<file path="config.mk">
export PLATFORM = asap7
export DESIGN_NAME = butterfly_egress
export DESIGN_NICKNAME = d
export VERILOG_FILES = /design/src/rtl/butterfly_egress.sv
export SDC_FILE = /design/constraint.sdc
export NUM_CORES = 1
export LEC_CHECK = 0
export BUFFER_PORTS_ARGS = -buffer_cell BUFx2_ASAP7_75t_R
export CORE_UTILIZATION = 26
export CORNER = BC
export CTS_CLUSTER_SIZE = 14
export DETAILED_ROUTE_END_ITERATION = 6
export SLEW_MARGIN = 20
export SYNTH_ARGS = -nofsm -noshare
export SYNTH_HDL_FRONTEND = slang
export SYNTH_SLANG_ARGS = --single-unit
</file>
<file path="constraint.sdc">
# times in ps, capacitances in fF
create_clock -name clk -period 360 [get_ports clk]
set_input_delay 36 -clock clk [delete_from_list [all_inputs] [get_ports clk]]
set_output_delay 36 -clock clk [all_outputs]
set_load 2 [all_outputs]
</file>
<file path="src/rtl/butterfly_egress.sv">
// Egress stage for one butterfly switch output port.
// Checks and strips the route header, then buffers the payload in a small FIFO.
module butterfly_egress #(
  parameter int unsigned DW      = 35,
  parameter int unsigned RW      = 3,
  parameter int unsigned DEPTH   = 4,
  parameter int unsigned PORT_ID = 0,
  parameter int unsigned CW      = 16
) (
  input  logic                     clk,
  input  logic                     rst,
  input  logic [DW-1:0]            i_data,
  input  logic                     i_valid,
  output logic                     i_ready,
  output logic [DW-RW-1:0]         o_data,
  output logic                     o_valid,
  input  logic                     o_ready,
  output logic [$clog2(DEPTH):0]   level,
  output logic                     misroute_err,
  output logic [CW-1:0]            pkt_cnt,
  output logic [CW-1:0]            drop_cnt
);

  localparam int unsigned AW = $clog2(DEPTH);
  localparam int unsigned LW = AW + 1;
  localparam int unsigned PW = DW - RW;

  logic [PW-1:0] mem [DEPTH];
  logic [AW-1:0] wr_ptr;
  logic [AW-1:0] rd_ptr;
  logic [LW-1:0] level_nxt;
  logic          accept;
  logic          hdr_ok;
  logic          push;
  logic          drop;
  logic          pop;

  // Handshake decode; i_ready is registered so it never depends on o_ready.
  always_comb begin
    accept    = i_valid && i_ready;
    hdr_ok    = (i_data[DW-1 -: RW] == RW'(PORT_ID));
    push      = accept && hdr_ok;
    drop      = accept && !hdr_ok;
    pop       = o_valid && o_ready;
    level_nxt = level;
    if (push && !pop) begin
      level_nxt = level + LW'(1);
    end else if (pop && !push) begin
      level_nxt = level - LW'(1);
    end
  end

  assign o_data = mem[rd_ptr];

  always_ff @(posedge clk or posedge rst) begin
    if (rst) begin
      for (int i = 0; i < int'(DEPTH); i++) begin
        mem[i] <= '0;
      end
      wr_ptr       <= '0;
      rd_ptr       <= '0;
      level        <= '0;
      i_ready      <= 1'b0;
      o_valid      <= 1'b0;
      misroute_err <= 1'b0;
      pkt_cnt      <= '0;
      drop_cnt     <= '0;
    end else begin
      if (push) begin
        mem[wr_ptr] <= i_data[PW-1:0];
        wr_ptr      <= wr_ptr + AW'(1);
      end
      if (pop) begin
        rd_ptr <= rd_ptr + AW'(1);
      end
      level   <= level_nxt;
      i_ready <= (level_nxt != LW'(DEPTH));
      o_valid <= (level_nxt != '0);
      // Statistics counters saturate rather than wrap.
      if (pop && (pkt_cnt != '1)) begin
        pkt_cnt <= pkt_cnt + CW'(1);
      end
      if (drop) begin
        misroute_err <= 1'b1;
        if (drop_cnt != '1) begin
          drop_cnt <= drop_cnt + CW'(1);
        end
      end
    end
  end

endmodule

</file>
==> flow_metrics.env, run 1 <==
export IMPL_status="finished with violations"
export IMPL_violations="negative hold slack"
export IMPL_die_width_um=24.0
export IMPL_clock_sinks=170
export IMPL_htree_levels=4
export IMPL_max_clock_freq_mhz=2920
export IMPL_antennaDiodeCount=0
export IMPL_ys_ff_latch=170
export IMPL_startpoint_type="flop"
export IMPL_ctsRootBufferMaster="BUFx8"
export IMPL_critPathTopFamily="flip-flops"
export IMPL_p_clk_frac=0.209
export IMPL_synth_most_common_cell="DFFASRHQNx1"
export IMPL_ir_worst_vdd_mv=11.7
export IMPL_drv_cap=0
export IMPL_p_sw_mw=1.34
export IMPL_grt_pass1_wl_um=4090
export IMPL_drt_iter0_markers=149
export IMPL_cts_tree="done"
export IMPL_required_ps=324
export IMPL_power_mw=3.90
export IMPL_grt_start_max_net_pins=77
export IMPL_powerDensity_nw_per_um2=25200
export IMPL_synth_common_cells="DFFASRHQNx1, NAND2x1, OA21x2, INVx1, AO21x1"
export IMPL_initial_core_util=0.262
export IMPL_place_area_sq_um=144
export IMPL_coreArea_sq_um=481
export IMPL_yosysWarningCount=1
export IMPL_stdcell_count=1345
export IMPL_overflow=0
export IMPL_row_count=81
export IMPL_vias=8497
export IMPL_critPathKind="reg -> out"
export IMPL_endpoint_kind="output port"
export IMPL_wirelength_um=2540
export IMPL_tightest_slew_ps=257
export IMPL_synth_top_area_frac=0.511
export IMPL_place_ws_ps=92.7
export IMPL_p_int_mw=2.57
export IMPL_avgSynthCellArea_sq_um=0.146
export IMPL_path_max_fanout=76
export IMPL_fin_crit_sh=0.952
export IMPL_cts_clk_slew_worst_paths_ps=12
export IMPL_grt_usage=0.0558
export IMPL_whs_ps=-1.77
export IMPL_dp_cells=1266
export IMPL_dp_hpwl_um=1690
export IMPL_cp_slowest_stage_delay_ps=48
export IMPL_die_height_um=24.0
export IMPL_synth_top_area_cell="DFFASRHQNx1"
export IMPL_fin_util=0.322
export IMPL_critPathBufInv=2
export IMPL_hp_class="in -> async"
export IMPL_grt_pass1_vias=7866
export IMPL_setup_viol=0
export IMPL_skew_ps=10.8
export IMPL_drcViolationCount=0
export IMPL_synth_cell_types=29
export IMPL_p_sw_frac=0.343
export IMPL_area_delta_synth_final_pct=22.9
export IMPL_pwr_share_seq=0.356
export IMPL_io_buffers=108
export IMPL_crit_arrival_ps=307
export IMPL_setup_ws_ps=17.2
export IMPL_detail_route_antenna_nets=0
export IMPL_finalCriticalPeriod_ps=343
export IMPL_rsz0062_at_grt="no"
export IMPL_power_frac_comb=0.435
export IMPL_finalHoldViolations=1
export IMPL_ys_flop_type="DFFASRHQNx1"
export IMPL_synth_area_leaders="DFFASRHQNx1, NAND2x1, OA21x2"
export IMPL_ios=109
export IMPL_crit_path_top_delay_cell="DFFASRHQNx1"
export IMPL_numCtsBuffers=17
export IMPL_slew_headroom=0.197
export IMPL_clk_path_buf_depth=2
export IMPL_drive_above_1_share=0.351
export IMPL_synthCells=865
export IMPL_synth_async_sr_flop_share=1.00
export IMPL_gp_congestion=0.515
export IMPL_p_leak_nw=81.2
export IMPL_tns_ps=0
export IMPL_final_max_slew_viol_count=0
export IMPL_clk_latency_ps=65
export IMPL_final_area_sq_um=155
export IMPL_netlist_area_sq_um=126
export IMPL_synth_seq_area_share=0.511
export IMPL_drtPass1Iterations=2
export IMPL_die_area_sq_um=577
export IMPL_nets=1209
export IMPL_viasPerCell=6.32
export IMPL_wl_per_cell_um=1.89
export IMPL_crit_path_cell_trace="BUFx6f, NAND2x1, OA211x2, AO21x1, BUFx2"
[placed cells by master (no fill, tap or decap), drive strengths merged]
cell,Yosys,routed
NAND2,163,163
AOI21,5,5
NOR2,41,41
NOR3,2,2
AO21,66,66
AND3,6,6
OR5,5,5
OR2,8,8
DFFASRHQN,170,170
BUF,52,187
OA21,132,132
OR3,15,15
TIEHI,1,170
AND2,5,5
OR4,16,16
CKINVDC,0,3
OAI21,5,5
AND4,3,3
OA211,33,33
XNOR2,29,29
INV,108,119
[worst register-to-register path, stage delays in order, from the launching register on]
cell	delay (ps)
DFFASRHQNx1	47
OR5x1	51
OR3x2	75
BUFx6f	41
NAND2x1	15
OA21x2	16
[path summary, 6_finish.rpt]
check                                                 to  cells past startpoint  slack, ps                     start
worst max-delay path                          o_data[13]                      5         17     rd_ptr[0]$_DFFE_PP0P_
worst max register to register      mem[114]$_DFFE_PP0P_                      5         91         i_ready$_DFF_PP0_
min in group clk                    mem[107]$_DFFE_PP0P_                      3          2                i_data[11]
worst min register to register  misroute_err$_DFFE_PP0P_                      1         38  misroute_err$_DFFE_PP0P_
worst min-delay path                 mem[92]$_DFFE_PP0P_                      3         -2                       rst
max in group asynchronous            mem[21]$_DFFE_PP0P_                      4        274                       rst
[power groups by stage]
stage | logic (mW) | registers (mW) | clock network [mW]
floorplan | 1.38 | 1.40 | 0
global placement | 1.68 | 1.40 | 0
detailed placement | 1.69 | 1.40 | 0
CTS | 1.71 | 1.39 | 0.829
global route | 1.79 | 1.41 | 0.858
finish | 1.70 | 1.39 | 0.815
[routing by layer]
| layer | vias up | routed length [um] | global-route usage |
|---|---|---|---|
| M5 | 0 | 80 | 0.0214 |
| M3 | 339 | 1210 | 0.104 |
| M1 | 3230 | - | - |
| M4 | 68 | 162 | 0.0198 |
| M7 | - | 0 | 0 |
| M6 | 0 | 0 | 0 |
| M2 | 4860 | 1090 | 0.130 |
[layout make-up]
cell class	count	area (sq um)
tap	162	4.72
timing repair buffer	169	13.2
clock buffer	18	5.54
fill	2235	326
multi-input combinational	534	52.9
tie	170	7.44
sequential	170	64.4
clock inverter	14	1.97
inverter	108	4.77
[registers in the layout, summed over array words and instances (netlist names)]
signal and cells:
drop_cnt 16, level 3, misroute_err 1, wr_ptr 2, mem 128, pkt_cnt 16
rd_ptr 2, o_valid 1, i_ready 1
[cell families after synthesis]
family | synth area share
AOI/OAI and AO/OA | 0.192
and+or+nand+nor | 0.189
other | 0.000347
xor gates and xnor gates | 0.0376
DFF | 0.511
buffers and inverters | 0.0694
[what timing repair did]
action,CTS,global route
resized for setup,0,0
setup buffers,0,0
hold buffers,34,13
hold endpoints to repair,160,39
Note: power is estimated with default switching activity, not from simulation.
==> inputs of run 2 (changes only) <==
==> constraint.sdc (replaced) <==
# times in ps, capacitances in fF
create_clock -name clk -period 360 [get_ports clk]
set_input_delay 54 -clock clk [delete_from_list [all_inputs] [get_ports clk]]
set_output_delay 54 -clock clk [all_outputs]
set_load 2 [all_outputs]
==> run 2 against run 1 <==
- the run now ends clean
- worst setup slack gained 22 ps
- sequential cell count is the same
- die area is the same
- non-clock buffer count shrank 44
- sequential power is essentially flat
- sequential share of layout area grew 0.93 points
- fmax grew 6.8%
- critical path depth is the same
- first-iteration DRC count shrank 17%
- global-route usage is essentially flat
- utilization shrank 0.70 points
- critical path type unchanged
- highest routed layer unchanged
==> flow_metrics.env, run 2 (same netlist as run 1, synthesis figures left out) <==
export IMPL_status="complete, no violations"
export IMPL_p_sw_frac=0.341
export IMPL_tns_ps=0
export IMPL_hp_class="in -> reg"
export IMPL_ctsResizeCount=0
export IMPL_grt_pass1_wl_um=4070
export IMPL_fin_crit_sh=0.891
export IMPL_initial_core_util=0.262
export IMPL_grt_start_max_net_pins=70
export IMPL_r2r_start="i_ready$_DFF_PP0_"
export IMPL_finalCriticalPeriod_ps=321
export IMPL_powerDensity_nw_per_um2=25600
export IMPL_p_int_mw=2.56
export IMPL_cts_clk_slew_worst_paths_ps=11
export IMPL_wl_per_cell_um=1.97
export IMPL_critPathBufInv=2
export IMPL_p_leak_nw=78.9
export IMPL_grt_pass1_vias=7753
export IMPL_drcViolationCount=0
export IMPL_max_clock_freq_mhz=3120
export IMPL_dp_hpwl_um=1720
export IMPL_crit_path_cell_trace="BUFx6f, NAND2x1, OA211x2, AO21x1, BUFx2"
export IMPL_die_area_sq_um=577
export IMPL_pwr_share_seq=0.358
export IMPL_slew_headroom=0.474
export IMPL_htree_levels=4
export IMPL_endpoint_kind="output port"
export IMPL_row_count=81
export IMPL_setup_viol=0
export IMPL_io_buffers=108
export IMPL_viasPerCell=6.35
export IMPL_critPathKind="reg -> out"
export IMPL_fillers=2224
export IMPL_numCtsBuffers=17
export IMPL_crit_path_end="o_data[16]"
export IMPL_overflow=0
export IMPL_power_frac_comb=0.432
export IMPL_die_width_um=24.0
export IMPL_reg_top3="mem x128, drop_cnt x16, pkt_cnt x16"
export IMPL_largest_register_ffs=128
export IMPL_ir_worst_vdd_mv=6.97
export IMPL_r2r_slack_ps=103
export IMPL_crit_path_top_delay_cell="DFFASRHQNx1"
export IMPL_critPathLaunch="rd_ptr[0]$_DFFE_PP0P_"
export IMPL_finalHoldViolations=0
export IMPL_r2r_end="mem[46]$_DFFE_PP0P_"
export IMPL_p_clk_frac=0.210
export IMPL_p_sw_mw=1.32
export IMPL_cts_hold_fix_buffers=0
export IMPL_postCtsSetupBuffers=0
export IMPL_dp_cells=1268
export IMPL_nets=1165
export IMPL_drive_above_1_share=0.325
export IMPL_gp_congestion=0.522
export IMPL_area_delta_synth_final_pct=20.2
export IMPL_wirelength_um=2560
export IMPL_ctsRootBufferMaster="BUFx8"
export IMPL_antennaDiodeCount=0
export IMPL_cp_slowest_stage_delay_ps=47
export IMPL_tightest_slew_ps=168
export IMPL_vias=8251
export IMPL_cp_depth=5
export IMPL_coreArea_sq_um=481
export IMPL_cts_tree="done"
export IMPL_rsz0062_at_grt="no"
export IMPL_mostFrequentLayoutCells="DFFASRHQNx1, TIEHIx1, NAND2x1"
export IMPL_critPathTopFamily="flip-flops"
export IMPL_ios=109
export IMPL_startpoint_type="flop"
export IMPL_path_max_fanout=61
export IMPL_detail_route_antenna_nets=0
export IMPL_drtPass1Iterations=4
export IMPL_grt_usage=0.0561
export IMPL_top_register="mem"
export IMPL_clock_sinks=170
export IMPL_crit_arrival_ps=267
export IMPL_stdcell_count=1300
export IMPL_rr_worst_depth=5
export IMPL_required_ps=306
export IMPL_final_max_slew_viol_count=0
export IMPL_die_height_um=24.0
export IMPL_drv_cap=0
export IMPL_skew_ps=7.30
export IMPL_clk_path_buf_depth=2
export IMPL_clk_latency_ps=62
export IMPL_drt_iter0_markers=124
[run 2: cell type report]
| type | count | area (sq um) | area share |
|---|---|---|---|
| inverter | 108 | 4.77 | 0.0315 |
| tie | 170 | 7.44 | 0.0491 |
| timing repair buffer | 125 | 9.75 | 0.0644 |
| clock buffer | 20 | 5.89 | 0.0389 |
| clock inverter | 11 | 1.65 | 0.0109 |
| multi-input combinational | 534 | 52.9 | 0.349 |
| sequential | 170 | 64.4 | 0.425 |
| tap | 162 | 4.72 | 0.0312 |
[run 2: how the worst min path moves through the flow]
stage | start | end | slack, ps | depth (start not counted)
floorplan | misroute_err$_DFFE_PP0P_ | misroute_err$_DFFE_PP0P_ | 36 | 1
global placement | misroute_err$_DFFE_PP0P_ | misroute_err$_DFFE_PP0P_ | 38 | 1
detailed placement | misroute_err$_DFFE_PP0P_ | misroute_err$_DFFE_PP0P_ | 37 | 1
CTS | rst | mem[60]$_DFFE_PP0P_ | 5 | 2
global route | i_data[22] | mem[22]$_DFFE_PP0P_ | 3 | 2
finish | i_data[22] | mem[22]$_DFFE_PP0P_ | 7 | 2
[run 2: stage by stage]
stage | util | hold WS (ps) | area [sq um] | setup slack [ps] | power [mW]
CTS | 0.315 | 5.45 | 151 | 49.7 | 3.92
detailed placement | 0.299 | 37.2 | 144 | 91.8 | 3.10
floorplan | - | 36.0 | 133 | 141 | 2.76
finish | 0.315 | 6.76 | 152 | 39.2 | 3.89
global placement | 0.299 | 37.6 | 144 | 91.4 | 3.09
global route | 0.315 | 2.85 | 152 | 41.0 | 4.04
[run 2: per-layer routing]
layer,global-route usage,vias up,wire [um]
M4,0.0283,70,199
M7,0,-,0
M2,0.127,4736,1080
M3,0.104,306,1200
M5,0.0184,0,79
M1,-,3139,-
M6,0,0,0
[run 2: worst register-to-register path: stages, from the launching register on]
cell and delay (ps):
DFFASRHQNx1 47, OR5x1 50, OR3x2 45, BUFx3 37
NAND2x1 42, OA21x2 18
[run 2: power by group through the flow]
stage	logic, mW	registers (mW)	clock network [mW]
after floorplan	1.38	1.39	0
after CTS	1.70	1.39	0.835
after global placement	1.68	1.41	0
after global routing	1.77	1.41	0.862
after detailed placement	1.69	1.40	0
final	1.68	1.39	0.818
==> inputs of run 3 (changes only) <==
- CORE_UTILIZATION: 26 -> 54
- PLACE_DENSITY: unset -> 0.79
- SKIP_LAST_GASP: unset -> 1
==> run 3 against run 2 <==
- routed wire length fell by 14%
- largest cell class unchanged
- largest power group unchanged
- clock skew is 3.1 ps lower
- combinational power about the same
- critical path type unchanged
==> flow_metrics.env, run 3 (same netlist as run 1, synthesis figures left out) <==
export IMPL_ir_worst_vdd_mv=7.68
export IMPL_drv_cap=0
export IMPL_p_sw_mw=1.30
export IMPL_nets=1163
export IMPL_ctsResizeCount=0
export IMPL_die_width_um=17.3
export IMPL_cts_hold_fix_buffers=0
export IMPL_fillers=1204
export IMPL_io_buffers=108
export IMPL_wl_per_cell_um=1.75
export IMPL_grt_pass1_vias=7634
export IMPL_detail_route_antenna_nets=0
export IMPL_gp_congestion=0.535
export IMPL_numCtsBuffers=17
export IMPL_final_max_slew_viol_count=0
export IMPL_ios=109
export IMPL_overflow=0
export IMPL_mostFrequentLayoutCells="DFFASRHQNx1, TIEHIx1, NAND2x1"
export IMPL_startpoint_type="flop"
export IMPL_clk_latency_ps=63
export IMPL_postCtsSetupBuffers=0
export IMPL_ctsRootBufferMaster="BUFx4"
export IMPL_final_area_sq_um=149
export IMPL_htree_levels=4
export IMPL_viasPerCell=6.63
export IMPL_area_delta_synth_final_pct=18.0
export IMPL_die_height_um=17.3
export IMPL_path_max_fanout=112
export IMPL_power_frac_comb=0.453
export IMPL_multi_input_area_sq_um=52.9
export IMPL_wirelength_um=2190
export IMPL_status="complete, no violations"
export IMPL_p_int_mw=2.39
export IMPL_tightest_slew_ps=180
export IMPL_largest_register_ffs=128
export IMPL_p_clk_frac=0.170
export IMPL_die_area_sq_um=299
export IMPL_p_sw_frac=0.352
export IMPL_pwr_share_seq=0.377
export IMPL_drcViolationCount=0
export IMPL_grt_usage=0.0917
export IMPL_tns_ps=0
export IMPL_endpoint_kind="output port"
export IMPL_crit_arrival_ps=274
export IMPL_finalHoldViolations=0
export IMPL_rsz0062_at_grt="no"
export IMPL_vias=8278
export IMPL_dp_hpwl_um=1480
export IMPL_powerDensity_nw_per_um2=24800
export IMPL_grt_start_max_net_pins=113
export IMPL_clk_path_buf_depth=2
export IMPL_finalCriticalPeriod_ps=328
export IMPL_p_leak_nw=76.7
export IMPL_slew_headroom=0.437
export IMPL_coreArea_sq_um=230
export IMPL_grt_pass1_wl_um=3650
export IMPL_skew_ps=4.23
export IMPL_setup_viol=0
export IMPL_drt_iter0_markers=146
export IMPL_row_count=56
export IMPL_initial_core_util=0.547
export IMPL_reg_top3="mem x128, drop_cnt x16, pkt_cnt x16"
export IMPL_antennaDiodeCount=0
export IMPL_cts_clk_slew_worst_paths_ps=14
export IMPL_required_ps=306
export IMPL_clock_sinks=170
export IMPL_fin_crit_sh=0.910
export IMPL_top_register="mem"
export IMPL_hp_class="in -> reg"
export IMPL_critPathKind="reg -> out"
export IMPL_drive_above_1_share=0.325
export IMPL_max_clock_freq_mhz=3050
export IMPL_register_area_sq_um=64.4
export IMPL_cts_tree="done"
export IMPL_drtPass1Iterations=4
export IMPL_place_area_sq_um=142
==> run 3: cell types whose count changed in the layout (fill, tap and decap cells not counted), moves of 2 or more <==
cell	previous run	this run
INVx3	4	2
BUFx8	3	0
INVx5	2	5
BUFx10	0	16
BUFx16f	16	0
CKINVDCx6p67	0	4
==> run 3: layout make-up <==
type	instances	area share
clock buffers	18	0.0242
clock inverters	14	0.0188
inverters	108	0.0321
multi-input cells	534	0.356
flip-flops and latches	170	0.433
well taps	112	0.0220
tie cells	170	0.0500
repair buffers	123	0.0641
==> run 3: critical path, cell delays in order (launching register included) <==
cell and delay, ps:
DFFASRHQNx1 46, BUFx6f 38, NAND2x1 31, OA211x2 23
AO21x1 13, BUFx2 15
==> run 3: final timing paths <==
| path | slack (ps) | depth (start not counted) | end | startpoint |
|---|---|---|---|---|
| min in group asynchronous | 19 | 2 | pkt_cnt[7]$_DFFE_PP0P_ | rst |
| worst max-delay path | 32 | 5 | o_data[2] | rd_ptr[0]$_DFFE_PP0P_ |
| worst min-delay path | 8 | 2 | mem[91]$_DFFE_PP0P_ | i_data[27] |
| worst max register to register | 105 | 5 | mem[58]$_DFFE_PP0P_ | i_ready$_DFF_PP0_ |
| worst min register to register | 38 | 1 | misroute_err$_DFFE_PP0P_ | misroute_err$_DFFE_PP0P_ |
| max in group asynchronous | 246 | 3 | mem[45]$_DFFE_PP0P_ | rst |
==> run 3: through the flow <==
step	cells	power, mW	utilization	worst slack, ps	hold WS, ps
floorplan	1034	2.76	-	141	36.0
global placement	1217	3.06	0.618	89.3	38.5
detailed placement	1217	3.08	0.618	84.7	37.1
CTS	1249	3.70	0.646	36.5	6.44
global route	1249	3.81	0.646	26.7	4.27
finish	1249	3.69	0.646	32.3	8.19
==> run 3: routing by layer <==
layer | GRT usage | part of all wire | routed length (um) | vias to the layer above
M5 | 0.0241 | 0.030 | 65 | 0
M2 | 0.217 | 0.38 | 830 | 4593
M1 | - | - | - | 3134
M3 | 0.178 | 0.48 | 1060 | 477
M4 | 0.0350 | 0.11 | 231 | 74
M7 | 0 | 0 | 0 | -
M6 | 0 | 0 | 0 | 0
==> run 3: power groups by stage <==
stage	sequential [mW]	clock (mW)	combinational, mW
2_1_floorplan	1.39	0	1.38
5_1_grt	1.41	0.652	1.75
6_report	1.39	0.626	1.67
3_5_place_dp	1.40	0	1.67
3_3_place_gp	1.40	0	1.66
4_1_cts	1.39	0.631	1.68
